### config.mk
export PLATFORM = ihp-sg13g2
export DESIGN_NAME = fwd_sel_ctrl
export DESIGN_NICKNAME = d
export VERILOG_FILES = /design/src/rtl/fwd_sel_ctrl.sv
export SDC_FILE = /design/constraint.sdc
export NUM_CORES = 1
export LEC_CHECK = 0
export BUFFER_PORTS_ARGS = -buffer_cell sg13g2_buf_2
export CORE_AREA = 18 18 81 84
export DETAILED_ROUTE_END_ITERATION = 6
export DIE_AREA = 0 0 99 102
export PLACE_DENSITY = 0.66
export SLEW_MARGIN = 20
export SYNTH_ARGS = -nofsm -noshare
export SYNTH_HDL_FRONTEND = slang
export SYNTH_SLANG_ARGS = --single-unit
### constraint.sdc
create_clock -name clk -period 1.3 [get_ports clk]
set_clock_uncertainty 0.2 [all_clocks]
set_input_delay 0.26 -clock clk [delete_from_list [all_inputs] [get_ports clk]]
set_output_delay 0.26 -clock clk [all_outputs]
set_load 0.02 [all_outputs]
### src/rtl/fwd_sel_ctrl.sv
// +--------------------------------------------------------------------------+
// | fwd_sel_ctrl: credit-gated packet arbiter driving a shared forwarding    |
// | mux tree. Optional macro FWD_SEL_RR_EN selects round-robin arbitration.  |
// | Revision: 1.0                                                            |
// +--------------------------------------------------------------------------+
`default_nettype none

module fwd_sel_ctrl #(
  parameter int  N          = 4,
  parameter int  PIPE_DEPTH = 1,
  parameter int  CREDITS    = 8,
  localparam int PADDED     = N + ((4 - (N % 3)) % 3),
  localparam int TAG_SZ     = 2 * (($clog2(PADDED) + 1) / 2)
) (
  input  logic              clk,
  input  logic              rst,
  input  logic [N-1:0]      req,
  input  logic [N-1:0]      core_last,
  input  logic              credit_ret,
  output logic [N-1:0]      grant,
  output logic [N-1:0]      rd_en,
  output logic [TAG_SZ-1:0] sel,
  output logic              out_valid,
  output logic              out_last
);

  localparam int IDX_W = (N > 1) ? $clog2(N) : 1;
  localparam int CNT_W = $clog2(CREDITS + 1);
  localparam logic [CNT_W-1:0] CREDIT_MAX = CNT_W'(CREDITS);

  typedef enum logic [0:0] {
    IDLE = 1'b0,
    BUSY = 1'b1
  } state_t;

  state_t            state_q, state_d;
  logic [N-1:0]      grant_q, grant_d;
  logic [TAG_SZ-1:0] sel_q, sel_d;
  logic [CNT_W-1:0]  credit_cnt_q, credit_cnt_d;

  logic [N-1:0]      win_onehot;
  logic [IDX_W-1:0]  win_idx;
  logic              issue;
  logic              beat_last;

`ifdef FWD_SEL_RR_EN
  logic [IDX_W-1:0]  rr_last_q, rr_last_d;
`endif

  always_comb begin
    win_idx    = '0;
    win_onehot = '0;
    for (int i = N - 1; i >= 0; i--) begin
      if (req[i]) win_idx = IDX_W'(i);
    end
`ifdef FWD_SEL_RR_EN
    // A requester above the pointer overrides the wrapped lowest-index winner.
    for (int i = N - 1; i >= 0; i--) begin
      if (req[i] && (IDX_W'(i) > rr_last_q)) win_idx = IDX_W'(i);
    end
`endif
    for (int i = 0; i < N; i++) begin
      win_onehot[i] = (IDX_W'(i) == win_idx);
    end
  end

  // Reset gates the pop so an abandoned packet loses no beat during rst.
  assign issue     = (state_q == BUSY) && (credit_cnt_q != '0) && !rst;
  assign rd_en     = issue ? grant_q : '0;
  assign beat_last = |(core_last & grant_q);
  assign grant     = grant_q;
  assign sel       = sel_q;

  always_comb begin
    state_d = state_q;
    grant_d = grant_q;
    sel_d   = sel_q;
    case (state_q)
      IDLE: begin
        if (|req) begin
          state_d = BUSY;
          grant_d = win_onehot;
          sel_d   = TAG_SZ'(win_idx);
        end
      end
      BUSY: begin
        if (issue && beat_last) begin
          state_d = IDLE;
          grant_d = '0;
        end
      end
      default: state_d = IDLE;
    endcase
  end

  always_comb begin
    credit_cnt_d = credit_cnt_q;
    if (issue && !credit_ret) begin
      credit_cnt_d = credit_cnt_q - CNT_W'(1);
    end else if (credit_ret && !issue && (credit_cnt_q != CREDIT_MAX)) begin
      credit_cnt_d = credit_cnt_q + CNT_W'(1);
    end
  end

  always_ff @(posedge clk) begin
    if (rst) begin
      state_q      <= IDLE;
      grant_q      <= '0;
      sel_q        <= '0;
      credit_cnt_q <= CREDIT_MAX;
    end else begin
      state_q      <= state_d;
      grant_q      <= grant_d;
      sel_q        <= sel_d;
      credit_cnt_q <= credit_cnt_d;
    end
  end

`ifdef FWD_SEL_RR_EN
  always_comb begin
    rr_last_d = rr_last_q;
    if ((state_q == IDLE) && (|req)) rr_last_d = win_idx;
  end

  always_ff @(posedge clk) begin
    if (rst) begin
      rr_last_q <= IDX_W'(N - 1);
    end else begin
      rr_last_q <= rr_last_d;
    end
  end
`endif

  generate
    if (PIPE_DEPTH == 0) begin : g_no_pipe
      assign out_valid = |rd_en;
      assign out_last  = issue & beat_last;
    end else begin : g_pipe
      logic [PIPE_DEPTH-1:0] pv_valid_q;
      logic [PIPE_DEPTH-1:0] pv_last_q;

      always_ff @(posedge clk) begin
        if (rst) begin
          pv_valid_q <= '0;
          pv_last_q  <= '0;
        end else begin
          pv_valid_q <= (pv_valid_q << 1) | PIPE_DEPTH'(|rd_en);
          pv_last_q  <= (pv_last_q << 1) | PIPE_DEPTH'(issue & beat_last);
        end
      end

      assign out_valid = pv_valid_q[PIPE_DEPTH-1];
      assign out_last  = pv_last_q[PIPE_DEPTH-1];
    end
  endgenerate

endmodule

`default_nettype wire

### ihp-sg13g2_excerpts/config.mk
# Some lines of ihp-sg13g2/config.mk
# A value set with ?= is a default, which the design's own settings replace.
export DONT_USE_CELLS += \
sg13g2_lgcp_1 \
sg13g2_sighold \
sg13g2_slgcp_1 \
sg13g2_dfrbp_2
export IO_PLACER_V ?= Metal2
export IO_PLACER_H ?= Metal3
export MIN_ROUTING_LAYER    ?= Metal2
export MAX_ROUTING_LAYER    ?= Metal5
### ihp-sg13g2_excerpts/tech.lef
# Some lines of ihp-sg13g2/lef/sg13g2_tech.lef
LAYER Metal1
  TYPE ROUTING ;
  DIRECTION HORIZONTAL ;
  PITCH 0.42 ;
  WIDTH 0.16 ;
END Metal1
LAYER Metal2
  TYPE ROUTING ;
  DIRECTION VERTICAL ;
  PITCH 0.48 ;
  WIDTH 0.20 ;
END Metal2
LAYER Metal3
  TYPE ROUTING ;
  DIRECTION HORIZONTAL ;
  PITCH 0.42 ;
  WIDTH 0.20 ;
END Metal3
LAYER Metal4
  TYPE ROUTING ;
  DIRECTION VERTICAL ;
  PITCH 0.48 ;
  WIDTH 0.20 ;
END Metal4
LAYER Metal5
  TYPE ROUTING ;
  DIRECTION HORIZONTAL ;
  PITCH 0.42 ;
  WIDTH 0.20 ;
END Metal5
# Some lines of ihp-sg13g2/lef/sg13g2_stdcell.lef
SITE CoreSite
  CLASS CORE ;
  SIZE 0.48 BY 3.78 ;
END CoreSite
### ihp-sg13g2_excerpts/setRC.tcl
# Some lines of ihp-sg13g2/setRC.tcl
# kohm/um and pF/um, for estimates until the routed wires are extracted.
set_layer_rc -layer Metal2 -resistance 2.53519E-03 -capacitance 1.69121E-04
set_layer_rc -layer Metal3 -resistance 1.54329E-03 -capacitance 1.82832E-04
set_layer_rc -layer Metal4 -resistance 6.31424E-04 -capacitance 1.66454E-04
set_layer_rc -layer Metal5 -resistance 6.84051E-04 -capacitance 8.57431E-05
set_wire_rc -signal -resistance 2.07259E-03 -capacitance 1.73072E-04
set_wire_rc -clock -resistance 2.48603E-03 -capacitance 1.44812E-04
### ihp-sg13g2_excerpts/cells.lib
/* Parts of the Liberty data used for synthesis and timing (excerpt, values as in the source).
   Cells: for some kinds of gate, the type with the most total area after synthesis (run 1). Some
   cells of the worst setup path after synthesis (run 1) are included. Some of that path's arcs have
   their delay table, in full. The other tables are samples, cut to their first index points. Other
   cells, attributes and tables are omitted. */
/* ihp-sg13g2/lib/sg13g2_stdcell_typ_1p20V_25C.lib */
library (sg13g2_stdcell_typ_1p20V_25C) {
  delay_model : table_lookup;
  capacitive_load_unit (1,pf);
  leakage_power_unit : "1pW";
  time_unit : "1ns";
  voltage_unit : "1V";
  nom_temperature : 25;
  nom_voltage : 1.2;
  operating_conditions (sg13g2_stdcell_typ_1p20V_25C) {
    process : 1;
    temperature : 25;
    voltage : 1.2;
  }
  power_lut_template (POWER_7x7ds1) {
    variable_1 : input_transition_time;
    variable_2 : total_output_net_capacitance;
  }
  lu_table_template (TIMING_DELAY_7x7ds1) {
    variable_1 : input_net_transition;
    variable_2 : total_output_net_capacitance;
  }
  power_lut_template (passive_POWER_7x1ds1) {
    variable_1 : input_transition_time;
  }
  cell (sg13g2_a21o_1) {
    area : 12.7008;
    cell_leakage_power : 158.296;
    pin (X) {
      direction : "output";
      function : "((A1*A2)+B1)";
    }
    pin (A1) {
      direction : "input";
      capacitance : 0.00271758;
    }
    pin (A2) {
      direction : "input";
      capacitance : 0.00280734;
    }
    pin (B1) {
      direction : "input";
      capacitance : 0.00263163;
    }
  }
  cell (sg13g2_dfrbpq_1) {
    area : 48.9888;
    cell_leakage_power : 510.516;
    pin (Q) {
      direction : "output";
      function : "IQ";
    }
    pin (CLK) {
      direction : "input";
      capacitance : 0.00276968;
      internal_power () {
        rise_power (passive_POWER_7x1ds1) {
          index_1 ("0.0186, 0.0966, 0.174");
          values ( \
            "0.0110468, 0.0106605, 0.0106869" \
          );
        }
      }
    }
    pin (D) {
      direction : "input";
      capacitance : 0.00141962;
    }
    pin (RESET_B) {
      direction : "input";
      capacitance : 0.00508666;
    }
    ff (IQ,IQN) {
      clear : "RESET_B'";
      clocked_on : "CLK";
      next_state : "D";
    }
  }
  cell (sg13g2_nor2_1) {
    area : 7.2576;
    cell_leakage_power : 82.9235;
    pin (Y) {
      direction : "output";
      function : "!(A+B)";
      internal_power () {
        related_pin : "B";
        rise_power (POWER_7x7ds1) {
          index_1 ("0.0186, 0.0966, 0.174");
          index_2 ("0.001, 0.0234");
          values ( \
            "0.00214703, 0.00254861", \
            "0.00206685, 0.00230515", \
            "0.00221496, 0.00228389" \
          );
        }
      }
    }
    pin (A) {
      direction : "input";
      capacitance : 0.00304068;
    }
    pin (B) {
      direction : "input";
      capacitance : 0.00291906;
    }
  }
  cell (sg13g2_nor4_2) {
    area : 21.7728;
    pin (Y) {
      direction : "output";
      function : "!(A+B+C+D)";
      timing () {
        related_pin : "B";
        timing_sense : negative_unate;
        timing_type : combinational;
        cell_rise (TIMING_DELAY_7x7ds1) {
          index_1 ("0.0186, 0.0966, 0.174, 0.3294, 0.6408, 1.263, 2.5074");
          index_2 ("0.001, 0.0468, 0.078, 0.1296, 0.216, 0.36, 0.6");
          values ( \
            "0.106402, 0.381209, 0.565723, 0.870422, 1.38039, 2.23012, 3.64633", \
            "0.131772, 0.407908, 0.592791, 0.898184, 1.40872, 2.25888, 3.6756", \
            "0.148284, 0.429142, 0.614416, 0.91995, 1.43094, 2.28123, 3.69725", \
            "0.171035, 0.469407, 0.655678, 0.961455, 1.47611, 2.32276, 3.73989", \
            "0.198486, 0.541047, 0.735455, 1.04524, 1.55715, 2.40812, 3.82583", \
            "0.229612, 0.652975, 0.869757, 1.19948, 1.724, 2.5772, 3.99471", \
            "0.283305, 0.82364, 1.08197, 1.45514, 2.02385, 2.90841, 4.33699" \
          );
        }
      }
    }
    pin (A) {
      direction : "input";
      capacitance : 0.00575888;
    }
    pin (B) {
      direction : "input";
      capacitance : 0.00571716;
    }
    pin (C) {
      direction : "input";
      capacitance : 0.00567206;
    }
    pin (D) {
      direction : "input";
      capacitance : 0.00553397;
    }
  }
  cell (sg13g2_or4_1) {
    area : 14.5152;
    pin (X) {
      direction : "output";
      function : "(A+B+C+D)";
      timing () {
        related_pin : "A";
        timing_sense : positive_unate;
        timing_type : combinational;
        cell_fall (TIMING_DELAY_7x7ds1) {
          index_1 ("0.0186, 0.0966, 0.174, 0.3294, 0.6408, 1.263, 2.5074");
          index_2 ("0.001, 0.0234, 0.039, 0.0648, 0.108, 0.18, 0.3");
          values ( \
            "0.186325, 0.273292, 0.314355, 0.376627, 0.47518, 0.635858, 0.90263", \
            "0.21251, 0.299456, 0.341238, 0.403, 0.501472, 0.662333, 0.928837", \
            "0.231399, 0.318971, 0.360401, 0.422785, 0.520952, 0.681753, 0.948369", \
            "0.259576, 0.349301, 0.391453, 0.454151, 0.552887, 0.713769, 0.980452", \
            "0.297874, 0.392412, 0.436033, 0.500334, 0.599201, 0.760749, 1.0277", \
            "0.342544, 0.448359, 0.494647, 0.560988, 0.661532, 0.823234, 1.09098", \
            "0.390952, 0.517973, 0.570618, 0.642783, 0.748923, 0.912335, 1.18113" \
          );
        }
      }
    }
    pin (A) {
      direction : "input";
      capacitance : 0.00258785;
    }
    pin (B) {
      direction : "input";
      capacitance : 0.00249715;
    }
    pin (C) {
      direction : "input";
      capacitance : 0.00246439;
    }
    pin (D) {
      direction : "input";
      capacitance : 0.00238229;
    }
  }
}
# The excerpt's cells in the synthesized netlist (run 1)
synth_cell_usage:
  columns: ["cell", "n", "total_area_um2"]
  rows:
  - ["dfrbpq_1", 13, 636.9]
  - ["nor2_1", 14, 101.6]
  - ["a21o_1", 5, 63.5]
  - ["or4_1", 3, 43.5]
  - ["nor4_2", 1, 21.8]
  - ["types not in the excerpt (24)", 48, 518.8]
  - ["all cells", 84, 1386.1]

# Cell delays on the worst setup path before layout (run 1)
# OpenSTA, ideal clock, no wires.
synth_path_start:
  path_type: "register to register"
  launch_clk_at_ns: 0.0000
synth_path_arcs:
  columns: ["cell", "pins", "edges", "in_slew_ns", "load_cap_pF", "cell_delay_ns"]
  rows:
  - ["dfrbpq_1", "CLK->Q", "rise->fall", 0.0000, 0.0282, 0.2108]
  - ["nor4_2", "B->Y", "fall->rise", 0.0930, 0.0085, 0.1757]
  - ["nor2_1", "B->Y", "rise->fall", 0.1365, 0.0104, 0.0862]
  - ["and2_1", "B->X", "fall->fall", 0.0608, 0.0226, 0.1359]
  - ["or4_1", "A->X", "fall->fall", 0.0782, 0.0014, 0.2080]
synth_path_end:
  t_arrival_ns: 0.8166
  required_ns: 0.9760
  setup_slack_ns: 0.1595

==> flow_metrics.py, run 1 <==
metrics = {
    "timing": {
        "fin_crit_sh_pct": 99.2,
        "max_slew.worst_pin.slew_ps": 166,
        "slew_violations": 0,
        "hold_viol": 0,
        "fin_hold_ws_ps": 102,
        "max_freq_ghz": 0.776,
        "rsz0062_at_grt": "yes",
        "min_period_ps": 1290,
        "slew_headroom_pct": 93.4,
        "finalSetupViolCount": 0,
        "drv_fanout": 0,
    },
    "floorplanning": {
        "row_count": 17,
        "core_area_mm2": 0.00401,
        "tap_cells": 0,
        "fp.dieArea_mm2": 0.0101,
        "io_pins": 23,
        "die_height_um": 102,
        "die_w_um": 99,
        "start_util_pct": 34.6,
    },
    "yosys": {
        "syn_inst": 84,
        "synth_top_area_share_pct": 45.9,
        "synth_top_flop_cell": "dfrbpq_1",
        "synth_top_cell_by_area": "dfrbpq_1",
        "synth_seq_area_share_pct": 45.9,
        "synth-seq-cells": 13,
        "yosysWarnings": 1,
        "synth.area.top_cells": "dfrbpq_1 (46%), nor2_1 (7.3%), a21o_1 (4.6%)",
        "synth_area_mm2": 0.00139,
        "synth_area_per_cell_um2": 16.5,
        "yosys.cell_types.count": 29,
    },
    "clock_tree": {
        "clk_path_buf_depth": 2,
        "cts_num_sinks": 13,
        "htree_levels": 1,
        "cts_buffers": 3,
        "cts-root-buf": "buf_2",
        "cts_tree": "built",
        "clock_latency_ps": 180,
        "clkTransAtPathRegs_ps": 80,
    },
    "worst_setup_path": {
        "path_class": "reg -> out",
        "crit_arrival_ps": 830,
        "path_cells": "nor4_2 -> nor2_2 -> and2_1 -> buf_2",
        "cp_max_fo": 4,
        "cp.required_ps": 840,
        "cp_slowest_cell": "dfrbpq_2",
        "cp-end-kind": "primary output",
        "cpPeakStageDelay_ps": 210,
        "crit_path_start_kind": "flip-flop",
    },
    "cells_and_area": {
        "regArea_um2": 646,
        "fill_cells": 249,
        "antenna_cells": 0,
        "final_common_cell": "buf_2",
        "layout-drive-gt1-share_pct": 27.8,
        "synthToLayoutAreaGrowth_pct": 27.6,
        "mostFrequentLayoutCells": "buf_2 (26), nor2_1 (13), tiehi (13)",
        "fin_nets": 145,
        "multi_input_area_um2": 673,
        "design_area_mm2": 0.00177,
    },
    "global_routing": {
        "grt_pass1_vias": 727,
        "grt_max_degree": 9,
        "antenna_found_initial": 0,
        "gr-usage-all-layers_pct": 4.17,
        "grt.overflow.total": 0,
        "grt_pass1_wl_um": 4590,
    },
    "power": {
        "vdd_drop_max_uv": 4620,
        "seqPwrFrac_pct": 69.1,
        "powerDensity_mw_per_mm2": 471,
        "swShare_pct": 20.2,
        "internal_power_uw": 664,
        "p_sw_uw": 169,
        "clkPwrFrac_pct": 16.4,
        "pwr-share-comb_pct": 14.6,
        "p_leak_nw": 148,
    },
    "detailed_routing": {
        "drtIter0Drc": 80,
        "dr_wl_metal3_um": 1010,
        "route.metal4.wl_um": 29,
        "routed_wirelength_um": 2860,
        "vias_per_cell": 5.31,
        "drc_errors": 0,
        "wl_per_cell_um": 21.5,
        "dr.pass1.iters": 4,
        "ant_nets": 0,
        "routedLengthmetal2_um": 1830,
        "vias": 706,
    },
    "placed_design": {
        "port_buffers": 22,
        "hpwlAfterDp_um": 2280,
        "gp_congestion": 0.514,
        "placed_area_mm2": 0.00168,
    },
    "min_path": {
        "hold_path.class": "in -> reg",
    },
    "run_status": {
        "outcome": "finished, final reports clean",
    },
    "job": {
        "drv_cap": 0,
    },
}
flip-flops by register name, summed over array words and instances (netlist names):
register,cells
credit_cnt_q,4
grant,4
sel,2
out_last,1
out_valid,1
state_q,1
repair_timing:
item                                    CTS  global route
hold buffers                              0             0
endpoints found under the hold margin     0             0
gates resized for setup                   7             0
pin swaps                                 1             3
setup buffers                             3             2
endpoints found under the setup margin    4             8
final cells by class:
cell class	count	area share, %
repair buffers	35	16.7
multi-input cells	63	38.1
inverters	5	1.54
clock buffers	3	1.54
clock inverters	1	0.308
tie cells	13	5.33
flip-flops and latches	13	36.5
cell usage after synthesis, types with 2 or more instances:
master and number:
a21oi_1 2, nand3b_1 2, nor3_1 6, and2_1 4
nand3_1 3, a22oi_1 3, dfrbpq_1 13, a221oi_1 3
o21ai_1 4, inv_1 5, or2_1 2, nor2_1 14
a21o_1 5, or4_1 3
through the flow:
| step | cells | utilization (%) | power [mW] | setup slack [ps] | TNS, ps |
|---|---|---|---|---|---|
| after floorplan | 96 | - | 0.660 | 159 | 0 |
| after global placement | 124 | 41.9 | 0.693 | 44.7 | 0 |
| after detailed placement | 124 | 41.9 | 0.698 | 27.4 | 0 |
| after CTS | 131 | 43.7 | 0.838 | -9.81 | -28.3 |
| after global routing | 133 | 44.1 | 0.871 | -70.3 | -265 |
| final | 133 | 44.1 | 0.833 | 10.8 | 0 |
cells by family after synthesis:
| logic type | after synthesis | synth area share [%] |
|---|---|---|
| flip-flops | 13 | 45.9 |
| AO/OA/AOI/OAI | 17 | 14.0 |
| multiplexers | 1 | 1.31 |
| XOR/XNOR | 1 | 1.05 |
| AND/OR/NAND/NOR | 44 | 31.4 |
| buffers and inverters | 7 | 5.76 |
| other | 1 | 0.524 |
worst paths after layout:
kind	from	end	slack, ps	depth (start not counted)
worst max register to register	credit_cnt_q[1]	grant[2]	90	6
worst min register to register	sel[1]	sel[1]	120	2
worst max-delay path	credit_cnt_q[2]	rd_en[2]	10	4
worst min-delay path	credit_ret	credit_cnt_q[0]	100	3
worst max-delay path, delay by kind of cell, from the launching register on:
kind                   cells  cell delay (ps)
buffers and inverters      1              100
AND/OR/NAND/NOR            3              340
flip-flops                 1              210
routing by layer:
metal	GRT usage [%]	vias to the layer above	share of wire (%)
Metal5	0	-	0
Metal4	0	0	1.0
Metal3	5.24	9	35
Metal2	12.2	301	64
Metal1	-	396	-
power by group through the flow:
stage	Combinational [mW]	Clock, mW	Sequential, mW
after floorplan	0.0665	0	0.593
after global placement	0.104	0	0.589
after detailed placement	0.109	0	0.589
after CTS	0.118	0.145	0.576
after global routing	0.136	0.160	0.576
final	0.121	0.136	0.576
Note: power is estimated with default switching activity, not from simulation.
==> run 2, diff against run 1 <==
Clock period 1.3 ns to 1.41 ns, I/O delays scaled along.
==> run 2 against run 1 <==
Highest routed layer unchanged. Largest cell class unchanged. Sequential power fell by 7.5%. Routed wire length rose by 1.3%. Global-route usage fell by 0.22 points.
==> flow_metrics.py, run 2 (synthesis gave the netlist of run 1 again) <==
metrics = {
    "run_status": {
        "outcome": "finished, final reports clean",
    },
    "timing": {
        "tns_ps": 0,
        "max_slew.worst_pin.slew_ps": 315,
        "worst_slack_ps": 49.4,
        "slew_violations": 0,
        "hold_viol": 0,
        "slew_headroom_pct": 87.4,
        "drv_fanout": 0,
        "rsz0062_at_grt": "yes",
        "fin_crit_sh_pct": 96.5,
        "min_period_ps": 1360,
        "finalSetupViolCount": 0,
        "max_freq_ghz": 0.735,
    },
    "worst_setup_path": {
        "cp_slowest_cell": "dfrbpq_2",
        "r2r_start": "credit_cnt_q[2]",
        "crit_arrival_ps": 880,
        "rrSetupSlack_ps": 110,
        "cp-end-kind": "primary output",
        "path_class": "reg -> out",
        "cp.required_ps": 930,
        "crit_path_start_kind": "flip-flop",
        "path_cells": "nor4_2 -> nor2_2 -> and2_2 -> buf_8",
        "r2r.worst_path.cells": 6,
        "timing.rr.end": "grant[2]",
        "cpPeakStageDelay_ps": 230,
        "cp_max_fo": 6,
    },
    "cells_and_area": {
        "multi_input_area_um2": 679,
        "mostFrequentLayoutCells": "buf_2 (22), buf_1 (17), nor2_1 (13), tiehi (13), dfrbpq_1 (10)",
        "layout-drive-gt1-share_pct": 27.0,
        "utilization_pct": 45.9,
        "final_common_cell": "buf_2",
        "fill_cells": 257,
        "synthToLayoutAreaGrowth_pct": 32.9,
        "fin_nets": 149,
        "regArea_um2": 642,
        "antenna_cells": 0,
    },
    "clock_tree": {
        "cts_buffers": 3,
        "clkTransAtPathRegs_ps": 80,
        "htree_levels": 1,
        "clk_path_buf_depth": 2,
        "clock_latency_ps": 180,
        "cts-root-buf": "buf_2",
        "cts_num_sinks": 13,
        "cts_tree": "built",
    },
    "power": {
        "powerDensity_mw_per_mm2": 417,
        "p_leak_nw": 143,
        "vdd_drop_max_uv": 3510,
        "power.total_uw": 768,
    },
    "floorplanning": {
        "core_area_mm2": 0.00401,
        "fp.dieArea_mm2": 0.0101,
        "die_height_um": 102,
        "start_util_pct": 34.6,
        "io_pins": 23,
        "tap_cells": 0,
        "row_count": 17,
        "die_w_um": 99,
    },
    "detailed_routing": {
        "routed_wirelength_um": 2900,
        "routedLengthmetal2_um": 1790,
        "dr_wl_metal3_um": 1060,
        "drc_errors": 0,
        "vias": 742,
        "dr.pass1.iters": 4,
        "vias_per_cell": 5.42,
        "route.metal4.wl_um": 46,
        "ant_nets": 0,
        "wl_per_cell_um": 21.2,
        "drtIter0Drc": 74,
    },
    "global_routing": {
        "gr-usage-all-layers_pct": 3.95,
        "grt.overflow.total": 0,
        "antenna_found_initial": 0,
        "grt_pass1_wl_um": 4280,
        "grt_pass1_vias": 698,
        "grt_max_degree": 9,
    },
    "min_path": {
        "hold_path.class": "reg -> reg",
        "min_to": "sel[1]",
        "whs_path_depth": 2,
        "min_from": "sel[1]",
    },
    "placed_design": {
        "gp_congestion": 0.516,
        "port_buffers": 22,
        "hpwlAfterDp_um": 2070,
        "dp_worst_setup_slack_ps": 81.8,
    },
    "job": {
        "drv_cap": 0,
    },
}
## run 2: cell count changes in the layout (fill, tap and decap cells not counted)
cell / previous run / this run
and2_1: 4 / 1
and2_2: 0 / 3
buf_1: 12 / 17
buf_2: 26 / 22
buf_8: 0 / 3
dfrbpq_1: 8 / 10
dfrbpq_2: 5 / 3
## run 2: cell type report
type                       instances  share of cell area, %
sequential                        13                   34.9
multi-input combinational         63                   36.8
tie                               13                   5.12
inverter                           5                   1.48
clock inverter                     1                  0.296
clock buffer                       3                   1.48
timing repair buffer              39                   19.9
## run 2: metrics by stage
stage	cell area, µm²	cells	hold WS (ps)
floorplan	1470	96	138
global placement	1660	121	94.8
detailed placement	1660	121	103
CTS	1700	125	118
global route	1840	137	113
finish	1840	137	119
## run 2: worst max-delay path by stage
| stage | start | to | slack, ps | cells after the start |
|---|---|---|---|---|
| 2_1_floorplan | rst | rd_en[2] | 260 | 3 |
| 3_3_place_gp | rst | rd_en[2] | 100 | 5 |
| 3_5_place_dp | rst | rd_en[2] | 80 | 5 |
| 4_1_cts | credit_cnt_q[0] | rd_en[3] | 1 | 4 |
| 5_1_grt | credit_cnt_q[2] | rd_en[1] | -50 | 4 |
| 6_report | credit_cnt_q[0] | rd_en[1] | 50 | 4 |
## run 2: routing by layer
| metal | part of all wire [%] | GRT usage (%) |
|---|---|---|
| Metal2 | 62 | 11.0 |
| Metal3 | 37 | 5.35 |
| Metal4 | 1.6 | 0 |
| Metal5 | 0 | 0 |
## run 2: repair_timing
action                                  4_1_cts  5_1_grt
resized for setup                             4        7
pin swaps                                     0        5
setup buffers                                 0       12
endpoints found under the hold margin         0        0
hold buffers                                  0        0
endpoints found under the setup margin        3        4
cloned                                        0        0
## run 2: report_power, final
group	switching (mW)	internal, mW
combinational	0.0626	0.0498
sequential	0.0135	0.520
clock	0.0771	0.0450
total	0.153	0.615
## run 2: critical path: cells and delay by family (launching register included)
family	cells	cell delay, ps
AND/OR/NAND/NOR	3	390
buffers and inverters	1	80
flip-flops	1	230
==> run 3, diff against run 2 <==
--- a/config.mk
+++ b/config.mk
@@ -10,5 +10,5 @@
 export DETAILED_ROUTE_END_ITERATION = 6
 export DIE_AREA = 0 0 99 102
-export PLACE_DENSITY = 0.66
+export PLACE_DENSITY = 0.68
 export SLEW_MARGIN = 20
 export SYNTH_ARGS = -nofsm -noshare
==> constraint.sdc (replaced) <==
create_clock -name clk -period 1.1 [get_ports clk]
set_clock_uncertainty 0.2 [all_clocks]
set_input_delay 0.22 -clock clk [delete_from_list [all_inputs] [get_ports clk]]
set_output_delay 0.22 -clock clk [all_outputs]
set_load 0.1 [all_outputs]
==> run 3 against run 2 <==
Flip-flop and latch count unchanged. Clock power increased by 30%. Critical path depth unchanged. The run now ends with setup timing unresolved. Clock-buffer cell count is the same. Final area increased by 12%. Register-to-register slack worse by 210 ps. Die area unchanged. Total power rose by 38%. Combinational power rose by 94%. Sequential power increased by 28%. Critical path type unchanged. Core utilization rose by 5.5 points. Hold slack worse by 53 ps.
==> flow_metrics.py, run 3 (synthesis gave the netlist of run 1 again) <==
metrics = {
    "run_status": {
        "outcome": "finished with violations",
        "violations": "setup timing",
    },
    "detailed_routing": {
        "vias": 752,
        "wl_per_cell_um": 20.0,
        "routedLengthmetal2_um": 1730,
        "drc_errors": 0,
        "dr.pass1.iters": 4,
        "vias_per_cell": 5.12,
        "routed_wirelength_um": 2950,
        "drtIter0Drc": 52,
        "dr_wl_metal3_um": 1190,
        "route.metal4.wl_um": 31,
        "ant_nets": 0,
    },
    "worst_setup_path": {
        "timing.rr.end": "credit_cnt_q[2]",
        "cp_max_fo": 4,
        "path_class": "reg -> out",
        "rrSetupSlack_ps": -100,
        "r2r.worst_path.cells": 7,
        "cp-end-kind": "primary output",
        "r2r_start": "credit_cnt_q[3]",
        "crit_arrival_ps": 880,
        "crit_path_start_kind": "flip-flop",
        "cp.required_ps": 680,
    },
    "floorplanning": {
        "fp.dieArea_mm2": 0.0101,
        "die_w_um": 99,
        "start_util_pct": 34.6,
        "row_count": 17,
        "die_height_um": 102,
        "core_area_mm2": 0.00401,
        "tap_cells": 0,
        "io_pins": 23,
    },
    "power": {
        "clkPwrFrac_pct": 15.0,
        "powerDensity_mw_per_mm2": 513,
        "p_sw_uw": 250,
        "power.total_mw": 1.06,
        "seqPwrFrac_pct": 64.5,
        "swShare_pct": 23.6,
        "internal_power_uw": 809,
        "pwr-share-comb_pct": 20.5,
        "p_leak_nw": 136,
        "vdd_drop_max_uv": 4120,
    },
    "clock_tree": {
        "clock_latency_ps": 170,
        "cts-root-buf": "buf_2",
        "clkTransAtPathRegs_ps": 70,
        "cts_num_sinks": 13,
        "clk_path_buf_depth": 2,
        "cts_tree": "built",
        "cts_buffers": 3,
        "postCtsHoldBufs": 0,
        "htree_levels": 1,
    },
    "timing": {
        "hold_viol": 0,
        "worst_slack_ps": -196,
        "min_period_ps": 1300,
        "rsz0062_at_grt": "yes",
        "drv_fanout": 0,
        "slew_violations": 0,
        "max_slew.worst_pin.slew_ps": 214,
        "fin_crit_sh_pct": 118,
        "finalSetupViolCount": 10,
        "max_freq_ghz": 0.772,
        "fin_hold_ws_ps": 66.5,
        "slew_headroom_pct": 91.5,
    },
    "cells_and_area": {
        "fill_cells": 228,
        "synthToLayoutAreaGrowth_pct": 48.8,
        "final_common_cell": "buf_2",
        "fin_nets": 159,
        "layout-drive-gt1-share_pct": 36.1,
        "stdcell_count": 147,
        "antenna_cells": 0,
        "mostFrequentLayoutCells": "buf_2 (25), buf_1 (21), tiehi (13)",
    },
    "min_path": {
        "whs_path_depth": 3,
        "min_to": "grant[1]",
        "hold_path.class": "in -> reg",
        "min_from": "req[0]",
    },
    "global_routing": {
        "gr-usage-all-layers_pct": 4.31,
        "grt_pass1_wl_um": 4820,
        "antenna_found_initial": 0,
        "grt_max_degree": 8,
        "grt_pass1_vias": 828,
        "grt.overflow.total": 0,
    },
    "placed_design": {
        "port_buffers": 22,
        "hpwlAfterDp_um": 2430,
        "gp_congestion": 0.532,
        "dp_cells": 138,
        "dp_worst_setup_slack_ps": -133,
    },
    "job": {
        "drv_cap": 0,
    },
}
run 3: changes by cell type in the layout (fill, tap and decap cells not counted), sizes merged:
| cell | before | now |
|---|---|---|
| buf | 42 | 52 |
run 3: how the worst max path moves through the flow:
stage / start / endpoint / slack [ps] / cells after the start
after floorplan: grant[0] / out_valid / -330 / 3
after global placement: rst / rd_en[3] / -120 / 5
after detailed placement: rst / rd_en[3] / -130 / 5
after CTS: credit_cnt_q[3] / rd_en[3] / -210 / 4
after global routing: credit_cnt_q[3] / rd_en[3] / -280 / 4
final: credit_cnt_q[3] / rd_en[3] / -200 / 4
run 3: final cells by class:
class                      instances  area [µm²]  share of cell area, %
sequential                        13         653                   31.7
clock inverter                     1        5.44                  0.264
timing repair buffer              49         562                   27.3
tie                               13        94.3                   4.57
clock buffer                       3        27.2                   1.32
multi-input combinational         63         691                   33.5
inverter                           5        29.0                   1.41
run 3: power groups by stage:
stage / clock (mW) / combinational, mW / sequential, mW
final: 0.159 / 0.217 / 0.683
after global routing: 0.182 / 0.235 / 0.684
after CTS: 0.164 / 0.212 / 0.682
after detailed placement: 0 / 0.203 / 0.695
after global placement: 0 / 0.199 / 0.693
after floorplan: 0 / 0.0860 / 0.744
run 3: critical path, stage by stage (launching register included):
cell and delay, ps:
dfrbpq_2 210, nor4_2 190, nor2_2 90, and2_2 120
buf_16 100
run 3: timing repair:
action / 4_1_cts / 5_1_grt
pin swaps: 14 / 2
setup endpoints to repair: 12 / 17
gates cloned: 0 / 0
resized for setup: 7 / 7
setup buffers: 7 / 0
run 3: stage by stage:
step / setup TNS (ps) / instance area [µm²] / utilization, %
after detailed placement: -1150 / 1960 / 48.8
after global routing: -1960 / 2060 / 51.4
after CTS: -1110 / 2040 / 51.0
final: -952 / 2060 / 51.4
after global placement: -955 / 1960 / 48.8
after floorplan: -1300 / 1500 / -
run 3: per-layer routing:
layer	track usage (%)	vias up	part of all wire (%)
Metal5	0	-	0
Metal2	11.1	315	59
Metal1	-	429	-
Metal3	6.58	8	40
Metal4	0	0	1.1
